### src/rtl/serial_subtractor_32bit.sv
// Bit-serial two's-complement subtractor: result = a - b, one bit per cycle, LSB first.
// A single full adder computes a + ~b + 1; the flags are captured on the final bit.
module serial_subtractor_32bit #(
  parameter int unsigned WIDTH = 32
) (
  input  logic             clk,
  input  logic             rst_n,
  input  logic             start,
  input  logic [WIDTH-1:0] a,
  input  logic [WIDTH-1:0] b,
  output logic             busy,
  output logic             done,
  output logic [WIDTH-1:0] result,
  output logic             carry_out,
  output logic             overflow
);

  localparam int unsigned CntW = $clog2(WIDTH) + 1;

  typedef enum logic [1:0] {StIdle, StRun, StDone} state_e;

  state_e           state_q, state_d;
  logic [WIDTH-1:0] a_q, a_d;
  logic [WIDTH-1:0] nb_q, nb_d;
  logic [WIDTH-1:0] acc_q, acc_d;
  logic [WIDTH-1:0] result_q, result_d;
  logic [CntW-1:0]  count_q, count_d;
  logic             carry_q, carry_d;
  logic             carry_out_q, carry_out_d;
  logic             overflow_q, overflow_d;
  logic             sum, c_next, last_bit;

  assign sum      = a_q[0] ^ nb_q[0] ^ carry_q;
  assign c_next   = (a_q[0] & nb_q[0]) | (a_q[0] & carry_q) | (nb_q[0] & carry_q);
  assign last_bit = (count_q == CntW'(WIDTH - 1));

  always_comb begin
    state_d     = state_q;
    a_d         = a_q;
    nb_d        = nb_q;
    acc_d       = acc_q;
    result_d    = result_q;
    count_d     = count_q;
    carry_d     = carry_q;
    carry_out_d = carry_out_q;
    overflow_d  = overflow_q;

    unique case (state_q)
      StIdle, StDone: begin
        if (start) begin
          // Subtraction as a + ~b with the initial carry standing in for the +1.
          a_d     = a;
          nb_d    = ~b;
          carry_d = 1'b1;
          count_d = '0;
          state_d = StRun;
        end else begin
          state_d = StIdle;
        end
      end
      StRun: begin
        a_d     = a_q >> 1;
        nb_d    = nb_q >> 1;
        carry_d = c_next;
        count_d = count_q + 1'b1;
        acc_d   = {sum, acc_q[WIDTH-1:1]};
        if (last_bit) begin
          // Visible outputs change only here so the consumer never sees a partial value.
          result_d    = {sum, acc_q[WIDTH-1:1]};
          carry_out_d = c_next;
          overflow_d  = carry_q ^ c_next;
          state_d     = StDone;
        end
      end
      default: state_d = StIdle;
    endcase
  end

  always_ff @(posedge clk or negedge rst_n) begin
    if (!rst_n) begin
      state_q     <= StIdle;
      a_q         <= '0;
      nb_q        <= '0;
      acc_q       <= '0;
      result_q    <= '0;
      count_q     <= '0;
      carry_q     <= 1'b0;
      carry_out_q <= 1'b0;
      overflow_q  <= 1'b0;
    end else begin
      state_q     <= state_d;
      a_q         <= a_d;
      nb_q        <= nb_d;
      acc_q       <= acc_d;
      result_q    <= result_d;
      count_q     <= count_d;
      carry_q     <= carry_d;
      carry_out_q <= carry_out_d;
      overflow_q  <= overflow_d;
    end
  end

  assign busy      = (state_q == StRun);
  assign done      = (state_q == StDone);
  assign result    = result_q;
  assign carry_out = carry_out_q;
  assign overflow  = overflow_q;

endmodule

### config.mk
export PLATFORM = ihp-sg13g2
export DESIGN_NAME = serial_subtractor_32bit
export DESIGN_NICKNAME = d
export VERILOG_FILES = /design/src/rtl/serial_subtractor_32bit.sv
export SDC_FILE = /design/constraint.sdc
export NUM_CORES = 1
export LEC_CHECK = 0
export BUFFER_PORTS_ARGS = -buffer_cell sg13g2_buf_4
export CORE_AREA = 17 17 198 201
export DETAILED_ROUTE_END_ITERATION = 8
export DIE_AREA = 0 0 215 218
export SLEW_MARGIN = 20
export SYNTH_ARGS = -nofsm -noshare
export SYNTH_HDL_FRONTEND = slang
export SYNTH_SLANG_ARGS = --single-unit
### constraint.sdc
create_clock -name clk -period 1.4 [get_ports clk]
set_input_delay 0.35 -clock clk [delete_from_list [all_inputs] [get_ports clk]]
set_output_delay 0.35 -clock clk [all_outputs]
set_load 0.005 [all_outputs]
==> results.ini, run 1 <==
[sta]
finClkSkew_ns=0.00426
finalHoldViolations=0
finalSetupTns_ns=0
slew_viol_final=0
setup_violations=0
drv_fanout=1
fmax_mhz=778
fin_crit_sh_pct=91.8
timing.hold.ws_ns=0.140
rsz0062_at_grt=false
finalCriticalPeriod_ns=1.29
tightest_slew_ns=0.276
slew_headroom_pct=89.0

[cells_and_area]
n_fill_cell=1863
final_nets=727
syn2layout_area_growth_pct=28.6
multi_input_area_um2=3840
final_cells=668
drive_gt1_share_pct=27.1
antennaDiodeCount=0
final_area_um2=14500
seq_area_um2=6760

[worst_hold_path]
hold_class=in -> reg
worstHoldStart=b[31]
holdPathEnd=nb_q[31]
hold_path_depth=2

[synthesis]
synth_cell_types=26
yosysWarningCount=1
seq_area_frac_synth_pct=59.9
synth_cells=464
ys_ff_latch=138
synth_fp_nets=531
synth_flop_cell=dfrbpq_1
synth.avg_cell_area_um2=24.3
syn_area_um2=11300

[global_route]
grtUsagemetal3_pct=9.13
grt_pass1_wl_mm=29.9
grt_pass1_vias=4398
antenna_found_initial=0
grt_max_degree=17
track_usage_pct=5.56
grt.busiest_layer=Metal2
overflow=0
use_metal2_pct=13.5
grtUsagemetal4_pct=0

[floorplanning]
well_tap_count=0
initial_core_util_pct=34.4
die_x_um=215
coreArea_um2=32700
die_area_um2=46900
rows=48
io-pin-count=103
die_h_um=218

[drt]
viasPerCell=5.79
routed-wl-metal4_um=105
num_vias=3866
route.detailed.drc=0
routed-wl-metal3_mm=8.39
wl_metal2_mm=10.4
postRouteAntennaNets=0
drt_wl_total_mm=18.9
firstDrtPassIters=4
drt_iter0_drc=166
wl_per_cell_um=28.4

[setup_path]
max_stage_delay_ns=0.25
crit_type=reg -> out
critPathSlowestCell=dfrbpq_1
start_kind=flop
r2r_start=state_q[0]
reg2reg_slack_ns=0.17
critPathMaxFanout=8
crit_cells=3
r2r_cells=5
crit_required_ns=1.05
cp.buffers_inverters=2
cp_top_family=flip-flops
rr_endpoint=result[28]
end_kind=primary output
path_cells=nand2b_2 > inv_4 > buf_4
crit_arrival_ns=0.94

[clock_tree]
ctsResizeCount=0
post-cts-setup-buffers=0
cts_hold_buffers=0
cts_max_level=5
cts_sinks=138
clockBufferDepth=3
numCtsBuffers=49
clk_latency_ns=0.37
clk_pin_slew_ns=0.02
cts_root_buf=buf_8
cts_tree=done

[placed_design]
dp_hpwl_mm=14.2
placed_cell_area_um2=12900
dp.cells=609
io_buffers=102
place_congestion=0.501

[power]
peakVddDrop_uv=12900
power_leakage_nw=1270
powerDensity_nw_per_um2=1080

[job]
drv_cap=0

[outcome]
status=complete, but fails checks
violations=max-fanout violations

## power breakdown
group / switching [W] / total (W) / internal [W]
clock: 0.00143 / 0.00483 / 0.00340
combinational: 0.000939 / 0.00276 / 0.00182
sequential: 0.000604 / 0.00806 / 0.00746
## cell type report
| type | instances | area share [%] |
|---|---|---|
| multi-input combinational | 263 | 26.5 |
| clock inverter | 10 | 0.375 |
| inverter | 34 | 1.31 |
| sequential | 138 | 46.6 |
| timing repair buffer | 174 | 14.9 |
| clock buffer | 49 | 10.4 |
## synthesized netlist by cell type, drive strengths merged, types with 3 or more instances
master | number | area share, %
nand3 | 6 | 0.48
mux2 | 160 | 26
xnor2 | 3 | 0.39
o21ai | 39 | 3.1
nor2 | 3 | 0.19
dfrbpq | 138 | 60
nor3 | 4 | 0.32
nand2 | 33 | 2.1
inv | 34 | 1.7
buf | 29 | 4.3
## layout by cell type, fill, tap and decap left out, types with 4 or more instances in the layout
| cell | count |
|---|---|
| buf_1 | 53 |
| nand3_1 | 6 |
| inv_1 | 43 |
| nor3_1 | 4 |
| mux2_2 | 7 |
| buf_16 | 16 |
| buf_4 | 103 |
| buf_8 | 41 |
| buf_2 | 10 |
| dfrbpq_1 | 138 |
| mux2_1 | 153 |
| o21ai_1 | 39 |
| nand2_1 | 33 |
## through the flow
step	power, W	setup slack (ns)	utilization, %
floorplan	0.00976	0.393	-
global placement	0.0108	0.174	39.5
detailed placement	0.0109	0.121	39.5
CTS	0.0158	0.0627	44.3
global route	0.0163	0.0126	44.3
finish	0.0157	0.114	44.3
## flip-flops by register name, summed over array words and instances (netlist names)
signal and cells:
overflow 1, count_q 6, a_q 32, carry_q 1
carry_out 1, nb_q 32, result 32, state_q 2
acc_q 31
## worst max-delay path by stage
stage                     startpoint    endpoint  slack (ns)
final                     state_q[0]        busy        0.11
after floorplan           count_q[0]  result[10]        0.39
after global placement         start      a_q[4]        0.17
after detailed placement       rst_n     nb_q[9]        0.12
after global routing      state_q[0]        busy        0.01
after CTS                 state_q[0]        busy        0.06
## layer usage
metal	up-vias	share of wire (%)
Metal1	2102	-
Metal2	1742	55
Metal3	22	44
Metal4	0	0.55
Metal5	-	0
## cells by family after synthesis
group	Yosys count	synth area share, %
AOI/OAI and AO/OA	43	3.52
xor gates and xnor gates	3	0.386
buffers and inverters	63	6.02
DFF	138	59.9
muxes	160	25.9
and+or+nand+nor	57	4.28
(Power assumes the default switching activity.)
==> run 2: changes to the inputs <==
--- a/config.mk
+++ b/config.mk
@@ -7,6 +7,8 @@
 export LEC_CHECK = 0
 export BUFFER_PORTS_ARGS = -buffer_cell sg13g2_buf_4
 export CORE_AREA = 17 17 198 201
+export CTS_BUF_LIST = sg13g2_buf_8
+export CTS_CLUSTER_DIAMETER = 100
 export DETAILED_ROUTE_END_ITERATION = 8
 export DIE_AREA = 0 0 215 218
 export SLEW_MARGIN = 20
==> run 2 against run 1 <==
Compared with the run above:
- the flow still finishes with violations (max-fanout violations)
- die area did not move
- sequential power is essentially flat
- critical path depth did not move
- combinational power barely moved
- sequential share of layout area up 1.1 points
- final cell count is the same
- global-route usage about the same
- non-clock buffer count stayed put
- clock skew rose by 0.010 ns
- flip-flop and latch count unchanged
- critical endpoint unchanged
==> results.ini, run 2 (synthesis results as in run 1) <==
[sta]
tightest_slew_ns=0.266  ; -0.00991 ns
finalSetupTns_ns=0  ; unchanged
fmax_mhz=809  ; +4.0%
rsz0062_at_grt=false
drv_fanout=1  ; unchanged
finalCriticalPeriod_ns=1.24  ; -0.0498 ns
slew_headroom_pct=89.4  ; +0.40 points
slew_viol_final=0  ; unchanged
fin_crit_sh_pct=88.3  ; -3.6 points
finClkSkew_ns=0.0144  ; +0.0101 ns
finalHoldViolations=0  ; unchanged
setup_violations=0  ; unchanged

[placed_design]
placed_cell_area_um2=12900  ; unchanged
place_congestion=0.501  ; unchanged
dp_hpwl_mm=14.2  ; unchanged
io_buffers=102  ; unchanged

[drt]
drt_wl_total_mm=18.9  ; -0.28%
wl_per_cell_um=28.3  ; -0.28%
postRouteAntennaNets=0  ; unchanged
drt_iter0_drc=181  ; +9.0%
firstDrtPassIters=4  ; unchanged
num_vias=3872  ; +0.16%
viasPerCell=5.80  ; +0.16%
route.detailed.drc=0  ; unchanged

[power]
combPwrFrac_pct=18.8  ; +1.1 points
switching_power_w=0.00283  ; -4.7%
p_total_w=0.0147  ; -6.2%
peakVddDrop_uv=9690  ; -25%
p_int_w=0.0119  ; -6.5%
sw_frac_of_total_pct=19.3  ; +0.30 points
power_frac_clock_pct=26.3  ; -4.6 points
powerDensity_nw_per_um2=1040  ; -3.9%
p_seq_share_pct=54.9  ; +3.4 points
power_leakage_nw=1270  ; +0.72%

[cells_and_area]
drive_gt1_share_pct=27.1  ; unchanged
n_fill_cell=1895  ; +1.7%
antennaDiodeCount=0  ; unchanged
final_nets=727  ; unchanged
final_cell_mix=mux2_1 (153), dfrbpq_1 (138), buf_4 (103), buf_8 (57), buf_1 (53)
final_common_cell=mux2_1
syn2layout_area_growth_pct=25.5
final_area_um2=14200  ; -2.4%

[setup_path]
crit_type=reg -> out
start_kind=flop
r2r_cells=5  ; unchanged
crit_required_ns=1.05  ; about the same
end_kind=primary output
crit_arrival_ns=0.89  ; -0.05 ns
critPathMaxFanout=8  ; unchanged

[global_route]
overflow=0  ; unchanged
grt_pass1_vias=4406  ; +0.18%
grt_max_degree=17  ; unchanged
antenna_found_initial=0  ; unchanged
track_usage_pct=5.55  ; -0.014 points
grt_pass1_wl_mm=29.8  ; -0.24%

[clock_tree]
cts_hold_buffers=0  ; unchanged
post-cts-setup-buffers=0  ; unchanged
clockBufferDepth=3  ; unchanged
cts_sinks=138  ; unchanged
clk_pin_slew_ns=0.02  ; about the same
numCtsBuffers=49  ; unchanged
cts_root_buf=buf_8
ctsResizeCount=0  ; unchanged
cts_max_level=5  ; unchanged
cts_tree=done
clk_latency_ns=0.31  ; -0.06 ns

[floorplanning]
rows=48  ; unchanged
well_tap_count=0  ; unchanged
die_x_um=215  ; unchanged
coreArea_um2=32700  ; unchanged
die_area_um2=46900  ; unchanged
die_h_um=218  ; unchanged
io-pin-count=103  ; unchanged
initial_core_util_pct=34.4  ; unchanged

[outcome]
violations=max-fanout violations
status=complete, but fails checks

[worst_hold_path]
hold_class=in -> reg
hold_path_depth=2  ; unchanged

[job]
drv_cap=0  ; unchanged

-- run 2: changes by cell type in the layout (fill, tap and decap cells not counted) --
cell,delta
buf_16,-16
buf_8,+16
-- run 2: metal layers --
metal / up-vias / track usage, % / routed length, µm
Metal5: - / 0 / 0
Metal2: 1756 / 13.5 / 10500
Metal3: 16 / 9.09 / 8380
Metal1: 2100 / - / -
Metal4: 0 / 0 / 30
-- run 2: cell type report --
type	count	area [µm²]	area share [%]
clock buffers	49	1160	8.16
clock inverters	10	54.4	0.384
inverters	34	191	1.35
multi-input cells	263	3840	27.1
flip-flops and latches	138	6760	47.7
repair buffers	174	2160	15.2
-- run 2: path summary, 6_finish.rpt --
kind                       startpoint         end  slack, ns
setup / recovery           state_q[0]        busy       0.16
hold / removal                  b[31]    nb_q[31]       0.20
setup reg to reg           state_q[0]  result[28]       0.18
hold reg to reg              nb_q[22]    nb_q[21]       0.28
max in group asynchronous       rst_n    nb_q[13]       0.48
min in group asynchronous       rst_n  count_q[2]       0.29
-- run 2: worst max-delay path, stage by stage (launching register included) --
cell      delay, ns
dfrbpq_1       0.25
nand2b_2       0.13
inv_4          0.09
buf_4          0.11
-- run 2: power groups by stage --
stage                     Combinational (W)  Sequential [W]  Clock, W
after floorplan                     0.00186         0.00790         0
after global placement              0.00271         0.00810         0
after detailed placement            0.00280         0.00812         0
after CTS                           0.00281         0.00809   0.00392
after global routing                0.00303         0.00819   0.00410
final                               0.00276         0.00806   0.00386
-- run 2: through the flow --
step	instances	hold WS [ns]	utilization, %	worst slack (ns)
after floorplan	464	0.262	-	0.393
after global placement	608	0.269	39.5	0.174
after detailed placement	609	0.276	39.5	0.121
after CTS	668	0.190	43.2	0.129
after global routing	668	0.138	43.2	0.0233
final	668	0.195	43.2	0.164
==> run 3: changes to the inputs <==
--- a/config.mk
+++ b/config.mk
@@ -6,11 +6,12 @@
 export NUM_CORES = 1
 export LEC_CHECK = 0
 export BUFFER_PORTS_ARGS = -buffer_cell sg13g2_buf_4
-export CORE_AREA = 17 17 198 201
+export CORE_AREA = 17 17 226 177
 export CTS_BUF_LIST = sg13g2_buf_8
 export CTS_CLUSTER_DIAMETER = 100
 export DETAILED_ROUTE_END_ITERATION = 8
-export DIE_AREA = 0 0 215 218
+export DIE_AREA = 0 0 243 194
+export REMOVE_ABC_BUFFERS = 1
 export SLEW_MARGIN = 20
 export SYNTH_ARGS = -nofsm -noshare
 export SYNTH_HDL_FRONTEND = slang
==> run 3 against run 2 <==
Compared with the run above:
- the flow still finishes with violations (max-fanout violations)
- clock power about the same
- count of clock-buffer cells in the layout unchanged
- fmax down 5.6%
- routed wire length up 1.7%
- global-route usage about the same
- cell area down 0.17%
- first-iteration DRC count down 43%
- critical endpoint is now result[11]
- largest cell class unchanged
- highest routed layer unchanged
==> results.ini, run 3 (synthesis results as in run 1) <==
[outcome]
status=complete, but fails checks
violations=max-fanout violations

[setup_path]
crit_arrival_ns=1.49  ; +0.60 ns
end_kind=flop
crit_type=reg -> reg
critPathMaxFanout=8  ; unchanged
crit_required_ns=1.58  ; +0.53 ns
start_kind=flop

[global_route]
track_usage_pct=5.60  ; +0.048 points
antenna_found_initial=0  ; unchanged
overflow=0  ; unchanged
grt_max_degree=17  ; unchanged
grt_pass1_vias=4413  ; +0.16%
grt_pass1_wl_mm=30.3  ; +1.8%

[placed_design]
dp_hpwl_mm=14.8  ; +4.2%
io_buffers=102  ; unchanged
dp.cells=614  ; +0.82%
place_congestion=0.501  ; about the same

[cells_and_area]
final_common_cell=mux2_1
seq_area_um2=6760  ; unchanged
multi_input_area_um2=3840  ; unchanged
drive_gt1_share_pct=27.0  ; -0.053 points
n_fill_cell=1819  ; -4.0%
antennaDiodeCount=0  ; unchanged
final_cell_mix=mux2_1 (153), dfrbpq_1 (138), buf_4 (105), buf_1 (57), buf_8 (52)
final_cells=673  ; +0.75%
syn2layout_area_growth_pct=25.3
final_nets=732  ; +0.69%

[job]
drv_cap=0  ; unchanged

[clock_tree]
ctsResizeCount=1  ; +1
cts_tree=done
cts_root_buf=buf_8
cts_hold_buffers=0  ; unchanged
post-cts-setup-buffers=0  ; unchanged
cts_max_level=5  ; unchanged
clockBufferDepth=3  ; unchanged
numCtsBuffers=49  ; unchanged
cts_sinks=138  ; unchanged
clk_latency_ns=0.30  ; about the same
clk_pin_slew_ns=0.03  ; about the same

[floorplanning]
coreArea_um2=32300  ; -1.4%
die_area_um2=47100  ; +0.58%
io-pin-count=103  ; unchanged
die_x_um=243  ; +13%
well_tap_count=0  ; unchanged
initial_core_util_pct=34.9  ; +0.49 points
die_h_um=194  ; -11%
rows=41  ; -15%

[worst_hold_path]
hold_class=in -> reg

[sta]
finalCriticalPeriod_ns=1.31  ; +0.0734 ns
finalHoldViolations=0  ; unchanged
tightest_slew_ns=0.245  ; -0.0213 ns
rsz0062_at_grt=false
finalSetupTns_ns=0  ; unchanged
slew_viol_final=0  ; unchanged
drv_fanout=1  ; unchanged
fmax_mhz=764  ; -5.6%
finClkSkew_ns=0.00549  ; -0.00889 ns
fin_crit_sh_pct=93.5  ; +5.2 points
slew_headroom_pct=90.2  ; +0.85 points
timing.hold.ws_ns=0.217  ; +0.0221 ns
setup_violations=0  ; unchanged

[drt]
num_vias=3820  ; -1.3%
viasPerCell=5.68  ; -2.1%
postRouteAntennaNets=0  ; unchanged
wl_per_cell_um=28.5  ; +0.91%
firstDrtPassIters=4  ; unchanged
drt_wl_total_mm=19.2  ; +1.7%
drt_iter0_drc=104  ; -43%
route.detailed.drc=0  ; unchanged

[power]
p_total_w=0.0146  ; -0.30%
power_leakage_nw=1260  ; -1.5%
powerDensity_nw_per_um2=1040  ; -0.13%
peakVddDrop_uv=30900  ; +220%

## run 3: cell types whose count changed in the layout (fill, tap and decap cells not counted), sizes merged
cell | previous run | this run
buf | 223 | 228
## run 3: area by class of cell
class                      count  share of cell area, %
clock inverter                10                  0.385
clock buffer                  49                   8.18
multi-input combinational    263                   27.2
inverter                      34                   1.35
sequential                   138                   47.8
timing repair buffer         179                   15.1
## run 3: per-layer routing
metal | global-route usage (%) | up-vias | wire (µm)
Metal1 | - | 2114 | -
Metal2 | 13.5 | 1687 | 10500
Metal3 | 9.35 | 19 | 8560
Metal4 | 0 | 0 | 153
Metal5 | 0 | - | 0
## run 3: where the power goes
part           internal, W  total [W]  switching [W]
logic              0.00179    0.00274       0.000942
registers          0.00746    0.00807       0.000614
clock network      0.00258    0.00384        0.00126
## run 3: worst max-delay path, stage by stage, from the launching register on
cell and delay, ns:
dfrbpq_1 0.22, nand2b_2 0.14, nor4_2 0.25, buf_8 0.15, buf_4 0.10, buf_2 0.14
mux2_1 0.19
## run 3: final timing paths
check / cells past startpoint / from / to / slack [ns]
worst max-delay path: 6 / state_q[0] / result[11] / 0.09
worst min-delay path: 2 / b[31] / nb_q[31] / 0.22
worst max register to register: 6 / state_q[0] / result[11] / 0.09
worst min register to register: 2 / nb_q[19] / nb_q[18] / 0.28
max in group asynchronous: 3 / rst_n / a_q[2] / 0.64
min in group asynchronous: 2 / rst_n / acc_q[24] / 0.38
## run 3: metrics by stage
step	worst slack, ns	utilization [%]	instance area, µm²
finish	0.0906	43.8	14100
global route	0.0121	43.8	14100
CTS	0.0754	43.8	14100
detailed placement	-0.0118	40.0	12900
global placement	0.131	40.0	12900
floorplan	-1.57	-	10800
